===== config.mk =====
export PLATFORM = asap7
export DESIGN_NAME = decode_dispatch_stage
export DESIGN_NICKNAME = d
export VERILOG_FILES = /design/src/rtl/decode_dispatch_stage.sv
export SDC_FILE = /design/constraint.sdc
export NUM_CORES = 1
export LEC_CHECK = 0
export BUFFER_PORTS_ARGS = -buffer_cell BUFx3_ASAP7_75t_R
export CAP_MARGIN = 20
export CORE_MARGIN = 1
export CORE_UTILIZATION = 45
export CORNER = WC
export DETAILED_ROUTE_END_ITERATION = 10
export GPL_ROUTABILITY_DRIVEN = 0
export PLACE_DENSITY = 0.69
export RECOVER_POWER = 100
export SLEW_MARGIN = 20
export SYNTH_ARGS = -nofsm -noshare
export SYNTH_HDL_FRONTEND = slang
export SYNTH_SLANG_ARGS = --single-unit

===== constraint.sdc =====
# times in ps, capacitances in fF
create_clock -name clk -period 1790 [get_ports clk]
set_input_delay 179 -clock clk [delete_from_list [all_inputs] [get_ports clk]]
set_output_delay 179 -clock clk [all_outputs]
set_load 10 [all_outputs]

===== src/rtl/decode_dispatch_stage.sv =====
// decode_dispatch_stage: buffered RV32I decode/dispatch stage.
// A circular instruction queue feeds a head decoder. The decoder resolves
// operands through the register file and ROB, renames rd, and dispatches
// to RS or LSB through registered one-cycle pulses.
// Optional feature: define RV32M_EN to decode the RV32M multiply/divide group.

`ifndef INSIDE_OP_LUI
`define INSIDE_OP_LUI    1
`define INSIDE_OP_AUIPC  2
`define INSIDE_OP_JAL    3
`define INSIDE_OP_JALR   4
`define INSIDE_OP_BEQ    5
`define INSIDE_OP_BNE    6
`define INSIDE_OP_BLT    7
`define INSIDE_OP_BGE    8
`define INSIDE_OP_BLTU   9
`define INSIDE_OP_BGEU   10
`define INSIDE_OP_LB     11
`define INSIDE_OP_LH     12
`define INSIDE_OP_LW     13
`define INSIDE_OP_LBU    14
`define INSIDE_OP_LHU    15
`define INSIDE_OP_SB     16
`define INSIDE_OP_SH     17
`define INSIDE_OP_SW     18
`define INSIDE_OP_ADDI   19
`define INSIDE_OP_SLTI   20
`define INSIDE_OP_SLTIU  21
`define INSIDE_OP_XORI   22
`define INSIDE_OP_ORI    23
`define INSIDE_OP_ANDI   24
`define INSIDE_OP_SLLI   25
`define INSIDE_OP_SRLI   26
`define INSIDE_OP_SRAI   27
`define INSIDE_OP_ADD    28
`define INSIDE_OP_SUB    29
`define INSIDE_OP_SLL    30
`define INSIDE_OP_SLT    31
`define INSIDE_OP_SLTU   32
`define INSIDE_OP_XOR    33
`define INSIDE_OP_SRL    34
`define INSIDE_OP_SRA    35
`define INSIDE_OP_OR     36
`define INSIDE_OP_AND    37
`define INSIDE_OP_MUL    38
`define INSIDE_OP_MULH   39
`define INSIDE_OP_MULHSU 40
`define INSIDE_OP_MULHU  41
`define INSIDE_OP_DIV    42
`define INSIDE_OP_DIVU   43
`define INSIDE_OP_REM    44
`define INSIDE_OP_REMU   45
`endif

module decode_dispatch_stage #(
   parameter int IQ_DEPTH  = 4,
   parameter int XLEN      = 32,
   parameter int ROB_TAG_W = 4,
   parameter int REG_TAG_W = 5,
   parameter int OP_W      = 6
) (
   input  logic                 clk,
   input  logic                 rst,
   input  logic                 rdy,
   input  logic                 in_fetch_valid,
   input  logic [XLEN-1:0]      in_fetch_instr,
   input  logic [XLEN-1:0]      in_fetch_pc,
   output logic                 out_fetch_ready,
   input  logic                 in_flush,
   output logic [REG_TAG_W-1:0] out_reg_tag1,
   output logic [REG_TAG_W-1:0] out_reg_tag2,
   input  logic [XLEN-1:0]      in_reg_value1,
   input  logic [XLEN-1:0]      in_reg_value2,
   input  logic [ROB_TAG_W-1:0] in_reg_robtag1,
   input  logic [ROB_TAG_W-1:0] in_reg_robtag2,
   input  logic                 in_reg_busy1,
   input  logic                 in_reg_busy2,
   output logic [ROB_TAG_W-1:0] out_rob_fetch_tag1,
   output logic [ROB_TAG_W-1:0] out_rob_fetch_tag2,
   input  logic [XLEN-1:0]      in_rob_fetch_value1,
   input  logic [XLEN-1:0]      in_rob_fetch_value2,
   input  logic                 in_rob_fetch_ready1,
   input  logic                 in_rob_fetch_ready2,
   input  logic                 in_rob_full,
   input  logic                 in_rs_full,
   input  logic                 in_lsb_full,
   input  logic [ROB_TAG_W-1:0] in_rob_freetag,
   output logic                 out_reg_rename_en,
   output logic [REG_TAG_W-1:0] out_reg_destination,
   output logic [ROB_TAG_W-1:0] out_reg_rob_tag,
   output logic                 out_dispatch_valid,
   output logic [1:0]           out_dispatch_unit,
   output logic [ROB_TAG_W-1:0] out_rob_tag,
   output logic [ROB_TAG_W-1:0] out_tag1,
   output logic [ROB_TAG_W-1:0] out_tag2,
   output logic [OP_W-1:0]      out_op,
   output logic [REG_TAG_W-1:0] out_rd,
   output logic [XLEN-1:0]      out_value1,
   output logic [XLEN-1:0]      out_value2,
   output logic [XLEN-1:0]      out_imm,
   output logic [XLEN-1:0]      out_pc,
   output logic                 out_illegal
);

   localparam int PTR_W = $clog2(IQ_DEPTH);
   localparam logic [PTR_W:0] FULL_CNT = (PTR_W+1)'(IQ_DEPTH);

   logic [XLEN-1:0] iq_instr [IQ_DEPTH];
   logic [XLEN-1:0] iq_pc    [IQ_DEPTH];
   logic [PTR_W-1:0] head, tail;
   logic [PTR_W:0]   count;

   logic [XLEN-1:0] ins, head_pc;
   logic [6:0] opcode, funct7;
   logic [2:0] funct3;
   logic [REG_TAG_W-1:0] rd;
   logic [XLEN-1:0] imm_i, imm_s, imm_b, imm_u, imm_j, imm_sh;
   logic legal, use1, use2, wr_rd;
   logic [1:0] unit_sel;
   int unsigned op_i;
   logic [XLEN-1:0] imm, val1, val2;
   logic [ROB_TAG_W-1:0] tag1, tag2;
   logic active, has_head, unit_full, fire, drop_illegal, pop, push;

   assign ins     = iq_instr[head];
   assign head_pc = iq_pc[head];
   assign opcode  = ins[6:0];
   assign funct3  = ins[14:12];
   assign funct7  = ins[31:25];
   assign rd      = ins[11:7];

   assign imm_i  = {{(XLEN-11){ins[31]}}, ins[30:20]};
   assign imm_s  = {{(XLEN-11){ins[31]}}, ins[30:25], ins[11:7]};
   assign imm_b  = {{(XLEN-12){ins[31]}}, ins[7], ins[30:25], ins[11:8], 1'b0};
   assign imm_u  = {{(XLEN-31){ins[31]}}, ins[30:12], 12'b0};
   assign imm_j  = {{(XLEN-20){ins[31]}}, ins[19:12], ins[20], ins[30:21], 1'b0};
   assign imm_sh = {{(XLEN-5){1'b0}}, ins[24:20]};

   // Decode the queue head: legality, target unit, operand usage, op and immediate.
   always_comb begin
      legal = 1'b1; unit_sel = 2'd1; use1 = 1'b0; use2 = 1'b0; wr_rd = 1'b0;
      op_i = 0; imm = '0;
      case (opcode)
         7'b0110111: begin op_i = `INSIDE_OP_LUI;   wr_rd = 1'b1; imm = imm_u; end
         7'b0010111: begin op_i = `INSIDE_OP_AUIPC; wr_rd = 1'b1; imm = imm_u; end
         7'b1101111: begin op_i = `INSIDE_OP_JAL;   wr_rd = 1'b1; imm = imm_j; end
         7'b1100111: begin
            op_i = `INSIDE_OP_JALR; wr_rd = 1'b1; use1 = 1'b1; imm = imm_i;
            legal = (funct3 == 3'b000);
         end
         7'b1100011: begin
            use1 = 1'b1; use2 = 1'b1; imm = imm_b;
            case (funct3)
               3'b000:  op_i = `INSIDE_OP_BEQ;
               3'b001:  op_i = `INSIDE_OP_BNE;
               3'b100:  op_i = `INSIDE_OP_BLT;
               3'b101:  op_i = `INSIDE_OP_BGE;
               3'b110:  op_i = `INSIDE_OP_BLTU;
               3'b111:  op_i = `INSIDE_OP_BGEU;
               default: legal = 1'b0;
            endcase
         end
         7'b0000011: begin
            unit_sel = 2'd2; use1 = 1'b1; wr_rd = 1'b1; imm = imm_i;
            case (funct3)
               3'b000:  op_i = `INSIDE_OP_LB;
               3'b001:  op_i = `INSIDE_OP_LH;
               3'b010:  op_i = `INSIDE_OP_LW;
               3'b100:  op_i = `INSIDE_OP_LBU;
               3'b101:  op_i = `INSIDE_OP_LHU;
               default: legal = 1'b0;
            endcase
         end
         7'b0100011: begin
            unit_sel = 2'd2; use1 = 1'b1; use2 = 1'b1; imm = imm_s;
            case (funct3)
               3'b000:  op_i = `INSIDE_OP_SB;
               3'b001:  op_i = `INSIDE_OP_SH;
               3'b010:  op_i = `INSIDE_OP_SW;
               default: legal = 1'b0;
            endcase
         end
         7'b0010011: begin
            use1 = 1'b1; wr_rd = 1'b1; imm = imm_i;
            case (funct3)
               3'b000: op_i = `INSIDE_OP_ADDI;
               3'b010: op_i = `INSIDE_OP_SLTI;
               3'b011: op_i = `INSIDE_OP_SLTIU;
               3'b100: op_i = `INSIDE_OP_XORI;
               3'b110: op_i = `INSIDE_OP_ORI;
               3'b111: op_i = `INSIDE_OP_ANDI;
               3'b001: begin
                  op_i = `INSIDE_OP_SLLI; imm = imm_sh;
                  legal = (funct7 == 7'b0000000);
               end
               default: begin
                  imm = imm_sh;
                  if (funct7 == 7'b0000000)      op_i = `INSIDE_OP_SRLI;
                  else if (funct7 == 7'b0100000) op_i = `INSIDE_OP_SRAI;
                  else                           legal = 1'b0;
               end
            endcase
         end
         7'b0110011: begin
            use1 = 1'b1; use2 = 1'b1; wr_rd = 1'b1;
            case (funct7)
               7'b0000000: begin
                  case (funct3)
                     3'b000:  op_i = `INSIDE_OP_ADD;
                     3'b001:  op_i = `INSIDE_OP_SLL;
                     3'b010:  op_i = `INSIDE_OP_SLT;
                     3'b011:  op_i = `INSIDE_OP_SLTU;
                     3'b100:  op_i = `INSIDE_OP_XOR;
                     3'b101:  op_i = `INSIDE_OP_SRL;
                     3'b110:  op_i = `INSIDE_OP_OR;
                     default: op_i = `INSIDE_OP_AND;
                  endcase
               end
               7'b0100000: begin
                  if (funct3 == 3'b000)      op_i = `INSIDE_OP_SUB;
                  else if (funct3 == 3'b101) op_i = `INSIDE_OP_SRA;
                  else                       legal = 1'b0;
               end
`ifdef RV32M_EN
               7'b0000001: begin
                  case (funct3)
                     3'b000:  op_i = `INSIDE_OP_MUL;
                     3'b001:  op_i = `INSIDE_OP_MULH;
                     3'b010:  op_i = `INSIDE_OP_MULHSU;
                     3'b011:  op_i = `INSIDE_OP_MULHU;
                     3'b100:  op_i = `INSIDE_OP_DIV;
                     3'b101:  op_i = `INSIDE_OP_DIVU;
                     3'b110:  op_i = `INSIDE_OP_REM;
                     default: op_i = `INSIDE_OP_REMU;
                  endcase
               end
`else
               7'b0000001: legal = 1'b0;
`endif
               default: legal = 1'b0;
            endcase
         end
         default: legal = 1'b0;
      endcase
   end

   // Packs {value, tag}: x0 or unused -> 0; ready register -> value; ready ROB -> value; else wait on tag.
   function automatic logic [XLEN+ROB_TAG_W-1:0] resolve(
      input logic used, input logic [REG_TAG_W-1:0] rs,
      input logic [XLEN-1:0] reg_val, input logic [ROB_TAG_W-1:0] reg_tag, input logic busy,
      input logic [XLEN-1:0] rob_val, input logic rob_rdy);
      if (!used || rs == '0) resolve = '0;
      else if (!busy)        resolve = {reg_val, {ROB_TAG_W{1'b0}}};
      else if (rob_rdy)      resolve = {rob_val, {ROB_TAG_W{1'b0}}};
      else                   resolve = {{XLEN{1'b0}}, reg_tag};
   endfunction

   assign {val1, tag1} = resolve(use1, ins[19:15], in_reg_value1, in_reg_robtag1, in_reg_busy1,
                                 in_rob_fetch_value1, in_rob_fetch_ready1);
   assign {val2, tag2} = resolve(use2, ins[24:20], in_reg_value2, in_reg_robtag2, in_reg_busy2,
                                 in_rob_fetch_value2, in_rob_fetch_ready2);

   assign out_reg_tag1        = ins[19:15];
   assign out_reg_tag2        = ins[24:20];
   assign out_rob_fetch_tag1  = in_reg_robtag1;
   assign out_rob_fetch_tag2  = in_reg_robtag2;

   // Illegal heads are dropped regardless of back-pressure; legal heads need ROB and target room.
   assign active       = rdy && !in_flush && !rst;
   assign has_head     = (count != '0);
   assign unit_full    = (unit_sel == 2'd2) ? in_lsb_full : in_rs_full;
   assign fire         = active && has_head && legal && !in_rob_full && !unit_full;
   assign drop_illegal = active && has_head && !legal;
   assign pop          = fire || drop_illegal;
   assign out_fetch_ready = !rst && (count != FULL_CNT);
   assign push         = in_fetch_valid && out_fetch_ready && rdy && !in_flush;

   assign out_reg_rename_en   = fire && wr_rd && (rd != '0);
   assign out_reg_destination = rd;
   assign out_reg_rob_tag     = in_rob_freetag;

   // Queue storage; write-only on push, so no reset is needed.
   always_ff @(posedge clk) begin
      if (push) begin
         iq_instr[tail] <= in_fetch_instr;
         iq_pc[tail]    <= in_fetch_pc;
      end
   end

   // Queue pointers, occupancy and the registered dispatch interface.
   always_ff @(posedge clk) begin
      if (rst) begin
         head <= '0; tail <= '0; count <= '0;
         out_dispatch_valid <= 1'b0; out_dispatch_unit <= '0; out_rob_tag <= '0;
         out_tag1 <= '0; out_tag2 <= '0; out_op <= '0; out_rd <= '0;
         out_value1 <= '0; out_value2 <= '0; out_imm <= '0; out_pc <= '0;
         out_illegal <= 1'b0;
      end else if (in_flush) begin
         head <= '0; tail <= '0; count <= '0;
         out_dispatch_valid <= 1'b0; out_illegal <= 1'b0;
      end else begin
         out_dispatch_valid <= fire;
         out_illegal        <= drop_illegal;
         if (push) tail <= tail + 1'b1;
         if (pop)  head <= head + 1'b1;
         count <= count + (PTR_W+1)'(push) - (PTR_W+1)'(pop);
         if (fire) begin
            out_dispatch_unit <= unit_sel;
            out_rob_tag       <= in_rob_freetag;
            out_tag1          <= tag1;
            out_tag2          <= tag2;
            out_op            <= OP_W'(op_i);
            out_rd            <= wr_rd ? rd : '0;
            out_value1        <= val1;
            out_value2        <= val2;
            out_imm           <= imm;
            out_pc            <= head_pc;
         end
      end
   end

endmodule


==> results_dict.tcl, run 1 <==
set metrics [dict create \
    status "finished, violations left" \
    ctsResizeCount 0 \
    worstPathArrival_ps 1555 \
    area_growth_pct 12.0 \
    finClkSkew_ps 15.0 \
    cap_viol_max_count 0 \
    r2r_cells 11 \
    finalHoldViolations 0 \
    via_per_inst 7.36 \
    grt_pass1_vias 18900 \
    hp-class "primary input to flop" \
    synth_cells 2359 \
    postSynthAreaPerCell_um2 0.126 \
    cp_max_fo 74 \
    placedCellCount 2775 \
    tns_ps 0 \
    cts-root-buf "BUFx8" \
    synth_top_cell_area_share 0.412 \
    grt_pass1_wl_mm 10.2 \
    holdPathStages 2 \
    coreArea_um2 651 \
    yosysMostFrequentCell "DFFHQNx1" \
    cts-htree-levels 1 \
    power_density_nw_per_um2 1520 \
    async_flop_share 0 \
    rows 94 \
    cts-hold-fix-buffers 0 \
    final_net_count 2795 \
    overflow 0 \
    fin_crit_ps 1439 \
    synth_area_leaders "DFFHQNx1 (41%), AO21x1 (8.4%), NOR2x1 (7.9%)" \
    criticalPathCategory "flop to flop" \
    synth_top_area_cell "DFFHQNx1" \
    worstPathRequired_ps 1906 \
    clk_pin_slew_ps 26 \
    rsz0062_at_grt "no" \
    synth_ff_type "DFFHQNx1" \
    die_w_um 27.7 \
    synth.distinct_cells 37 \
    drt-initial-drc-count 420 \
    slew_viol_final 360 \
    m2_length_mm 2.75 \
    m3WireLength_mm 2.95 \
    io_pins 400 \
    yosysSeqAreaShare 0.412 \
    wl_mm 6.75 \
    drc 0 \
    end_kind "flop" \
    cts_tree "built" \
    post-route-period-util 0.804 \
    setup_violations 0 \
    cts_buffers 24 \
    wl_per_cell_um 2.39 \
    hpwl_mm 4.72 \
    worst_pin_slew_ps 512 \
    synth_nets 2575 \
    instances_no_fill 2828 \
    violations "slew limit" \
    vdd.ir_drop.worst_uv 732 \
    p_leak_nw 4360 \
    slew-limit-headroom -0.600 \
    ys_warn_count 1 \
    start_util 0.456 \
    ys_seq_elements 420 \
    synth_area_um2 297 \
    cts.sinks 420 \
    via_count 20800 \
    dieHeight_um 27.7 \
    route.m4.wl_um 784 \
    postCtsSetupBuffers 0 \
    track_usage 0.102 \
    postRouteAntennaNets 0 \
    first_pass_iters 4 \
    worst_setup_path_start_kind "flop" \
    layout-drive-gt1-share 0.308 \
    synthTopCellsByCount "DFFHQNx1 (420), AO21x1 (286), NOR2x1 (269)" \
    dieArea_um2 767 \
    io_buffers 399 \
    insertion_delay_ps 139 \
    clockBufferDepth 3 \
    grt_max_degree 75 \
    num_antenna_cells 0 \
    max_clock_freq_ghz 0.695 \
]
-- worst max-delay path, cell delays in order, from the launching register on --
cell	delay, ps
DFFHQNx3	186
INVx1	249
OA31x2	126
AND3x1	65
OR4x1	94
OA22x2	66
NAND3x1	37
OAI21x1	33
BUFx5	111
BUFx2	252
OR5x1	113
AOI21x1	17
-- metrics by stage --
step / hold WS (ps) / setup WS (ps) / power [W] / cell area (um^2) / util
2_1_floorplan: 82.5 / 896 / 0.000330 / 297 / -
3_3_place_gp: 86.2 / 609 / 0.000349 / 323 / 0.496
3_5_place_dp: 85.3 / 590 / 0.000350 / 323 / 0.497
4_1_cts: 64.1 / 532 / 0.000508 / 334 / 0.512
5_1_grt: 60.8 / 304 / 0.000519 / 333 / 0.511
6_report: 72.2 / 351 / 0.000505 / 333 / 0.511
-- area by class of cell --
| cell class | count | area (um^2) |
|---|---|---|
| clock buffer | 35 | 9.36 |
| clock inverter | 4 | 0.846 |
| fill | 3399 | 318 |
| inverter | 256 | 11.3 |
| multi-input combinational | 1440 | 145 |
| sequential | 420 | 123 |
| tap | 236 | 6.88 |
| timing repair buffer | 437 | 36.6 |
-- power by group --
group,internal [W],switching [W]
Combinational,0.0000439,0.0000460
Clock,0.0000873,0.0000743
Sequential,0.000239,0.00000999
-- state kept, by name, summed over array words and instances (netlist names), 2 cells and up, named ones only --
register / cells
out_tag1: 4
out_dispatch_unit: 2
out_value2: 32
iq_pc: 128
out_rd: 5
iq_instr: 128
out_imm: 32
head: 2
tail: 2
out_pc: 32
out_value1: 32
count: 3
out_rob_tag: 4
out_tag2: 4
out_op: 6
-- metal layers --
layer  part of all wire  GRT usage
M2                 0.41      0.254
M3                 0.44      0.190
M4                 0.12     0.0299
M5                0.039     0.0257
M6                    0          0
M7                    0          0
-- cell usage in the layout (no fill, tap or decap), drive strengths merged, types with 16 or more instances in the layout --
| cell type | instances |
|---|---|
| BUF | 472 |
| OA21 | 45 |
| OR4 | 16 |
| AOI21 | 75 |
| AO21 | 286 |
| DFFHQN | 420 |
| OR3 | 108 |
| AOI22 | 63 |
| OA211 | 122 |
| NAND2 | 166 |
| AND3 | 36 |
| AND2 | 79 |
| OAI21 | 22 |
| OR2 | 49 |
| AOI211 | 43 |
| INV | 258 |
| NOR2 | 269 |
-- logic make-up (layout without fill, tap and decap cells) --
logic type	Yosys count	after routing	synth area share
AND/OR/NAND/NOR	749	749	0.225
AO/OA/AOI/OAI	687	687	0.262
buffers and inverters	499	732	0.0990
flip-flops	420	420	0.412
XOR/XNOR	3	3	0.00162
adder cells (fa/ha/maj)	1	1	0.000442
-- final timing paths --
kind	start	endpoint	slack [ps]
worst max-delay path	flop	out_tag2[2]	351
worst min-delay path	in_fetch_pc[16]	iq_pc[1][16]	72
worst max register to register	flop	out_tag2[2]	351
worst min register to register	out_imm[2]	out_imm[2]	86
Power figures use the tool's default switching activity.
==> run 2, diff against run 1 <==
==> constraint.sdc (replaced) <==
# times in ps, capacitances in fF
create_clock -name clk -period 1330 [get_ports clk]
set_input_delay 133 -clock clk [delete_from_list [all_inputs] [get_ports clk]]
set_output_delay 133 -clock clk [all_outputs]
set_load 10 [all_outputs]
==> results_dict.tcl, run 2 (synthesized netlist as in run 1, its figures left out) <==
set metrics [dict create \
    m3WireLength_mm 2.87 \
    p_leak_nw 4350 \
    status "finished, violations left" \
    hp-class "primary input to flop" \
    max_clock_freq_ghz 0.822 \
    end_kind "output port" \
    cts-hold-fix-buffers 0 \
    seq_power_share 0.500 \
    via_count 20600 \
    m2_length_mm 2.78 \
    intPower_w 0.000497 \
    vdd.ir_drop.worst_uv 978 \
    wl_per_cell_um 2.36 \
    cts_tree "built" \
    hpwl_mm 4.73 \
    p_sw_frac 0.256 \
    grt_pass1_wl_mm 10.2 \
    mostFrequentLayoutCells "DFFHQNx1 (416), AO21x1 (285), NOR2x1 (269), INVx1 (249), BUFx3 (218)" \
    power_density_nw_per_um2 2030 \
    final_net_count 2797 \
    worstPathArrival_ps 1083 \
    first_pass_iters 4 \
    finalHoldViolations 0 \
    slew-limit-headroom -0.696 \
    rows 94 \
    largest_registers "iq_instr: 128 flops, iq_pc: 128 flops" \
    dieArea_um2 767 \
    worstPathRequired_ps 1197 \
    cts.sinks 420 \
    area_growth_pct 11.8 \
    ctsResizeCount 0 \
    io_pins 400 \
    cts-htree-levels 1 \
    worst_pin_slew_ps 543 \
    io_buffers 399 \
    postRouteAntennaNets 0 \
    fin_hold_ws_ps 28.5 \
    p_comb_frac 0.183 \
    via_per_inst 7.26 \
    wl_mm 6.69 \
    die_w_um 27.7 \
    insertion_delay_ps 138 \
    drc 0 \
    fin_crit_ps 1216 \
    setup_violations 0 \
    switching_power_w 0.000172 \
    cts_buffers 24 \
    instances_no_fill 2832 \
    start_util 0.456 \
    coreArea_um2 651 \
    dieHeight_um 27.7 \
    rsz0062_at_grt "no" \
    drt-initial-drc-count 415 \
    final_common_cell "DFFHQNx1" \
    fill_cells 3397 \
    cp_max_fo 38 \
    layout-drive-gt1-share 0.310 \
    track_usage 0.101 \
    clk_pin_slew_ps 24 \
    clockBufferDepth 3 \
    placedCellCount 2775 \
    post-route-period-util 0.914 \
    tns_ps 0 \
    grt_pass1_vias 18800 \
    cap_viol_max_count 0 \
    cts-root-buf "BUFx8" \
    route.m4.wl_um 770 \
    num_antenna_cells 0 \
    power_frac_clock 0.316 \
    grt_max_degree 92 \
    worst_setup_path_start_kind "flop" \
    postCtsSetupBuffers 0 \
    overflow 0 \
    violations "slew limit" \
    finClkSkew_ps 16.6 \
    slew_viol_final 329 \
    criticalPathCategory "flop to output port" \
]
==> run 2: cell types whose count changed in the layout (fill, tap and decap cells not counted), moves of 2 or more <==
cell	before	now
INVx1	251	249
BUFx12f	5	3
BUFx10	4	6
BUFx2	211	216
==> run 2: power by group through the flow <==
stage                     combinational (W)  clock [W]  sequential [W]
final                              0.000123   0.000213        0.000337
after floorplan                   0.0000983          0        0.000345
after global routing               0.000129   0.000226        0.000338
after global placement             0.000122          0        0.000346
after CTS                          0.000124   0.000216        0.000337
after detailed placement           0.000123          0        0.000347
==> run 2: critical path: stages, from the launching register on <==
cell	delay (ps)
DFFHQNx3	172
BUFx2	130
NAND2x1	29
OA211x2	72
NOR2x1	38
AND5x1	123
OR2x2	99
OR2x2	55
OAI21x1	22
INVx3	65
AND3x1	59
BUFx2	59
==> run 2: path summary, 6_finish.rpt <==
path                           start                end  slack (ps)  cells past startpoint
setup reg to reg                flop      out_value1[6]         118                     12
hold reg to reg          out_imm[11]        out_imm[11]          87                      1
hold / removal    in_fetch_instr[11]    iq_instr[0][11]          28                      2
setup / recovery                flop  out_reg_rename_en         114                     11
==> run 2: cell type report <==
class | count | area (um^2) | share of cell area
Sequential cell | 420 | 123 | 0.369
Inverter | 256 | 11.3 | 0.0341
Clock inverter | 1 | 0.0729 | 0.000219
Tap cell | 236 | 6.88 | 0.0207
Timing Repair Buffer | 439 | 36.5 | 0.110
Clock buffer | 40 | 9.52 | 0.0287
Multi-Input combinational cell | 1440 | 145 | 0.437
==> run 2: stage by stage <==
stage / util / area [um^2] / setup slack, ps / power [W]
3_3_place_gp: 0.496 / 323 / 268 / 0.000469
4_1_cts: 0.512 / 333 / 160 / 0.000677
6_report: 0.510 / 332 / 114 / 0.000673
2_1_floorplan: - / 297 / 482 / 0.000443
5_1_grt: 0.510 / 332 / 69.4 / 0.000693
3_5_place_dp: 0.497 / 323 / 250 / 0.000470
==> run 2: layer usage <==
layer	part of all wire	track usage
M7	0	0
M6	0	0
M3	0.43	0.185
M2	0.42	0.256
M5	0.039	0.0258
M4	0.12	0.0291
==> run 3, diff against run 2 <==
--- a/config.mk
+++ b/config.mk
@@ -12,7 +12,8 @@
 export CORNER = WC
 export DETAILED_ROUTE_END_ITERATION = 10
 export GPL_ROUTABILITY_DRIVEN = 0
-export PLACE_DENSITY = 0.69
+export GPL_TIMING_DRIVEN = 0
+export PLACE_DENSITY_LB_ADDON = 0.05
 export RECOVER_POWER = 100
 export SLEW_MARGIN = 20
 export SYNTH_ARGS = -nofsm -noshare
==> results_dict.tcl, run 3 (synthesized netlist as in run 1, its figures left out) <==
set metrics [dict create \
    vdd.ir_drop.worst_uv 885 \
    r2r_end "out_value2[23]" \
    largest_registers "iq_instr: 128 flops, iq_pc: 128 flops" \
    tns_ps 0 \
    rsz0062_at_grt "no" \
    io_pins 400 \
    min-delay-start "in_fetch_pc[28]" \
    status "complete, no violations" \
    switching_power_w 0.000182 \
    cp_max_fo 10 \
    dieArea_um2 767 \
    p_comb_frac 0.187 \
    mostFrequentLayoutCells "BUFx2 (428), DFFHQNx1 (420), AO21x1 (286), NOR2x1 (269), INVx1 (254)" \
    cts-root-buf "BUFx8" \
    fill_cells 3656 \
    grt_pass1_vias 20000 \
    max_clock_freq_ghz 0.831 \
    crit_chain "INVx1, BUFx2, BUFx2, OA211x2, AO21x1, OR4x1, AO211x2, NAND3x2, OAI21x1, INVx2, BUFx2, BUFx2, AND3x1, BUFx2" \
    insertion_delay_ps 143 \
    start_util 0.456 \
    post-route-period-util 0.905 \
    coreArea_um2 651 \
    drc 0 \
    p_leak_nw 4660 \
    power_frac_clock 0.328 \
    criticalPathCategory "flop to output port" \
    io_buffers 398 \
    crit_top_cell "BUFx2" \
    slew-limit-headroom 0.527 \
    intPower_w 0.000508 \
    worstPathArrival_ps 1070 \
    setup_violations 0 \
    fin_crit_ps 1203 \
    p_sw_frac 0.262 \
    final_common_cell "BUFx2" \
    r2r_cells 15 \
    via_count 22400 \
    seq_power_share 0.485 \
    grt_max_degree 23 \
    track_usage 0.120 \
    first_pass_iters 4 \
    postPlaceCellArea_um2 339 \
    clockBufferDepth 3 \
    slew_viol_final 0 \
    hpwl_mm 6.08 \
    reg2reg_slack_ps 348 \
    final_area_um2 346 \
    worst_setup_path_start_kind "flop" \
    cts.sinks 420 \
    overflow 0 \
    wl_per_cell_um 2.61 \
    final_net_count 3000 \
    cts_buffers 25 \
    holdPathStages 2 \
    wl_mm 7.93 \
    crit_slowest_cell "DFFHQNx1" \
    multi_input_area_um2 145 \
    min_to "iq_pc[3][28]" \
    power_density_nw_per_um2 2010 \
    worstPathRequired_ps 1197 \
    ctsResizeCount 0 \
    worst_pin_slew_ps 151 \
    finalHoldViolations 0 \
    cts_tree "built" \
    regArea_um2 122 \
    postRouteAntennaNets 0 \
    rows 94 \
    clk_pin_slew_ps 25 \
    dieHeight_um 27.7 \
    grt_pass1_wl_mm 11.7 \
    end_kind "output port" \
    finClkSkew_ps 16.7 \
    num_antenna_cells 0 \
    drt-initial-drc-count 353 \
    via_per_inst 7.38 \
    die_w_um 27.7 \
    cts-htree-levels 1 \
    cap_viol_max_count 0 \
    cts-hold-fix-buffers 0 \
    max_stage_delay_ps 113 \
    area_growth_pct 16.5 \
    layout-drive-gt1-share 0.358 \
    hp-class "primary input to flop" \
    postCtsSetupBuffers 0 \
]
## run 3: power by group through the flow
stage / logic [W] / clock network [W] / registers (W)
2_1_floorplan: 0.0000983 / 0 / 0.000345
3_3_place_gp: 0.000129 / 0 / 0.000346
3_5_place_dp: 0.000130 / 0 / 0.000346
4_1_cts: 0.000131 / 0.000230 / 0.000337
5_1_grt: 0.000135 / 0.000238 / 0.000338
6_report: 0.000130 / 0.000228 / 0.000337
## run 3: worst max path at each step
stage	endpoint	slack, ps	cells past startpoint
5_1_grt	out_reg_rename_en	77	14
2_1_floorplan	out_reg_rename_en	482	13
4_1_cts	out_reg_rename_en	194	14
6_report	out_reg_rename_en	127	14
3_5_place_dp	out_reg_rename_en	352	14
3_3_place_gp	out_reg_rename_en	352	14
## run 3: final cells by class
cell class              count  area share
repair buffers            398      0.0929
clock inverters             6     0.00160
multi-input cells        1440       0.420
clock buffers              39      0.0285
inverters                 256      0.0325
well taps                 236      0.0199
flip-flops and latches    420       0.354
plain buffers             243      0.0513
## run 3: through the flow
| stage | worst slack, ps | instances | hold slack [ps] | util | power, W |
|---|---|---|---|---|---|
| 2_1_floorplan | 482 | 2359 | 82.5 | - | 0.000443 |
| 3_3_place_gp | 352 | 2993 | 86.4 | 0.520 | 0.000476 |
| 3_5_place_dp | 352 | 2993 | 85.0 | 0.520 | 0.000477 |
| 4_1_cts | 194 | 3038 | 20.1 | 0.536 | 0.000698 |
| 5_1_grt | 77.4 | 3038 | 13.6 | 0.532 | 0.000711 |
| 6_report | 127 | 3038 | 23.9 | 0.532 | 0.000694 |
## run 3: worst max-delay path: cells and delay by family, from the launching register on
family / cells / cell delay [ps]
buffers and inverters: 7 / 398
and+or+nand+nor: 3 / 183
AOI/OAI and AO/OA: 4 / 224
DFF: 1 / 113
## run 3: layer usage
layer	routed length [um]	up-vias	global-route usage
M3	3530	1328	0.231
M1	-	8649	-
M5	196	2	0.0180
M4	871	208	0.0347
M6	0	0	0
M2	3330	12200	0.302
M7	0	-	0
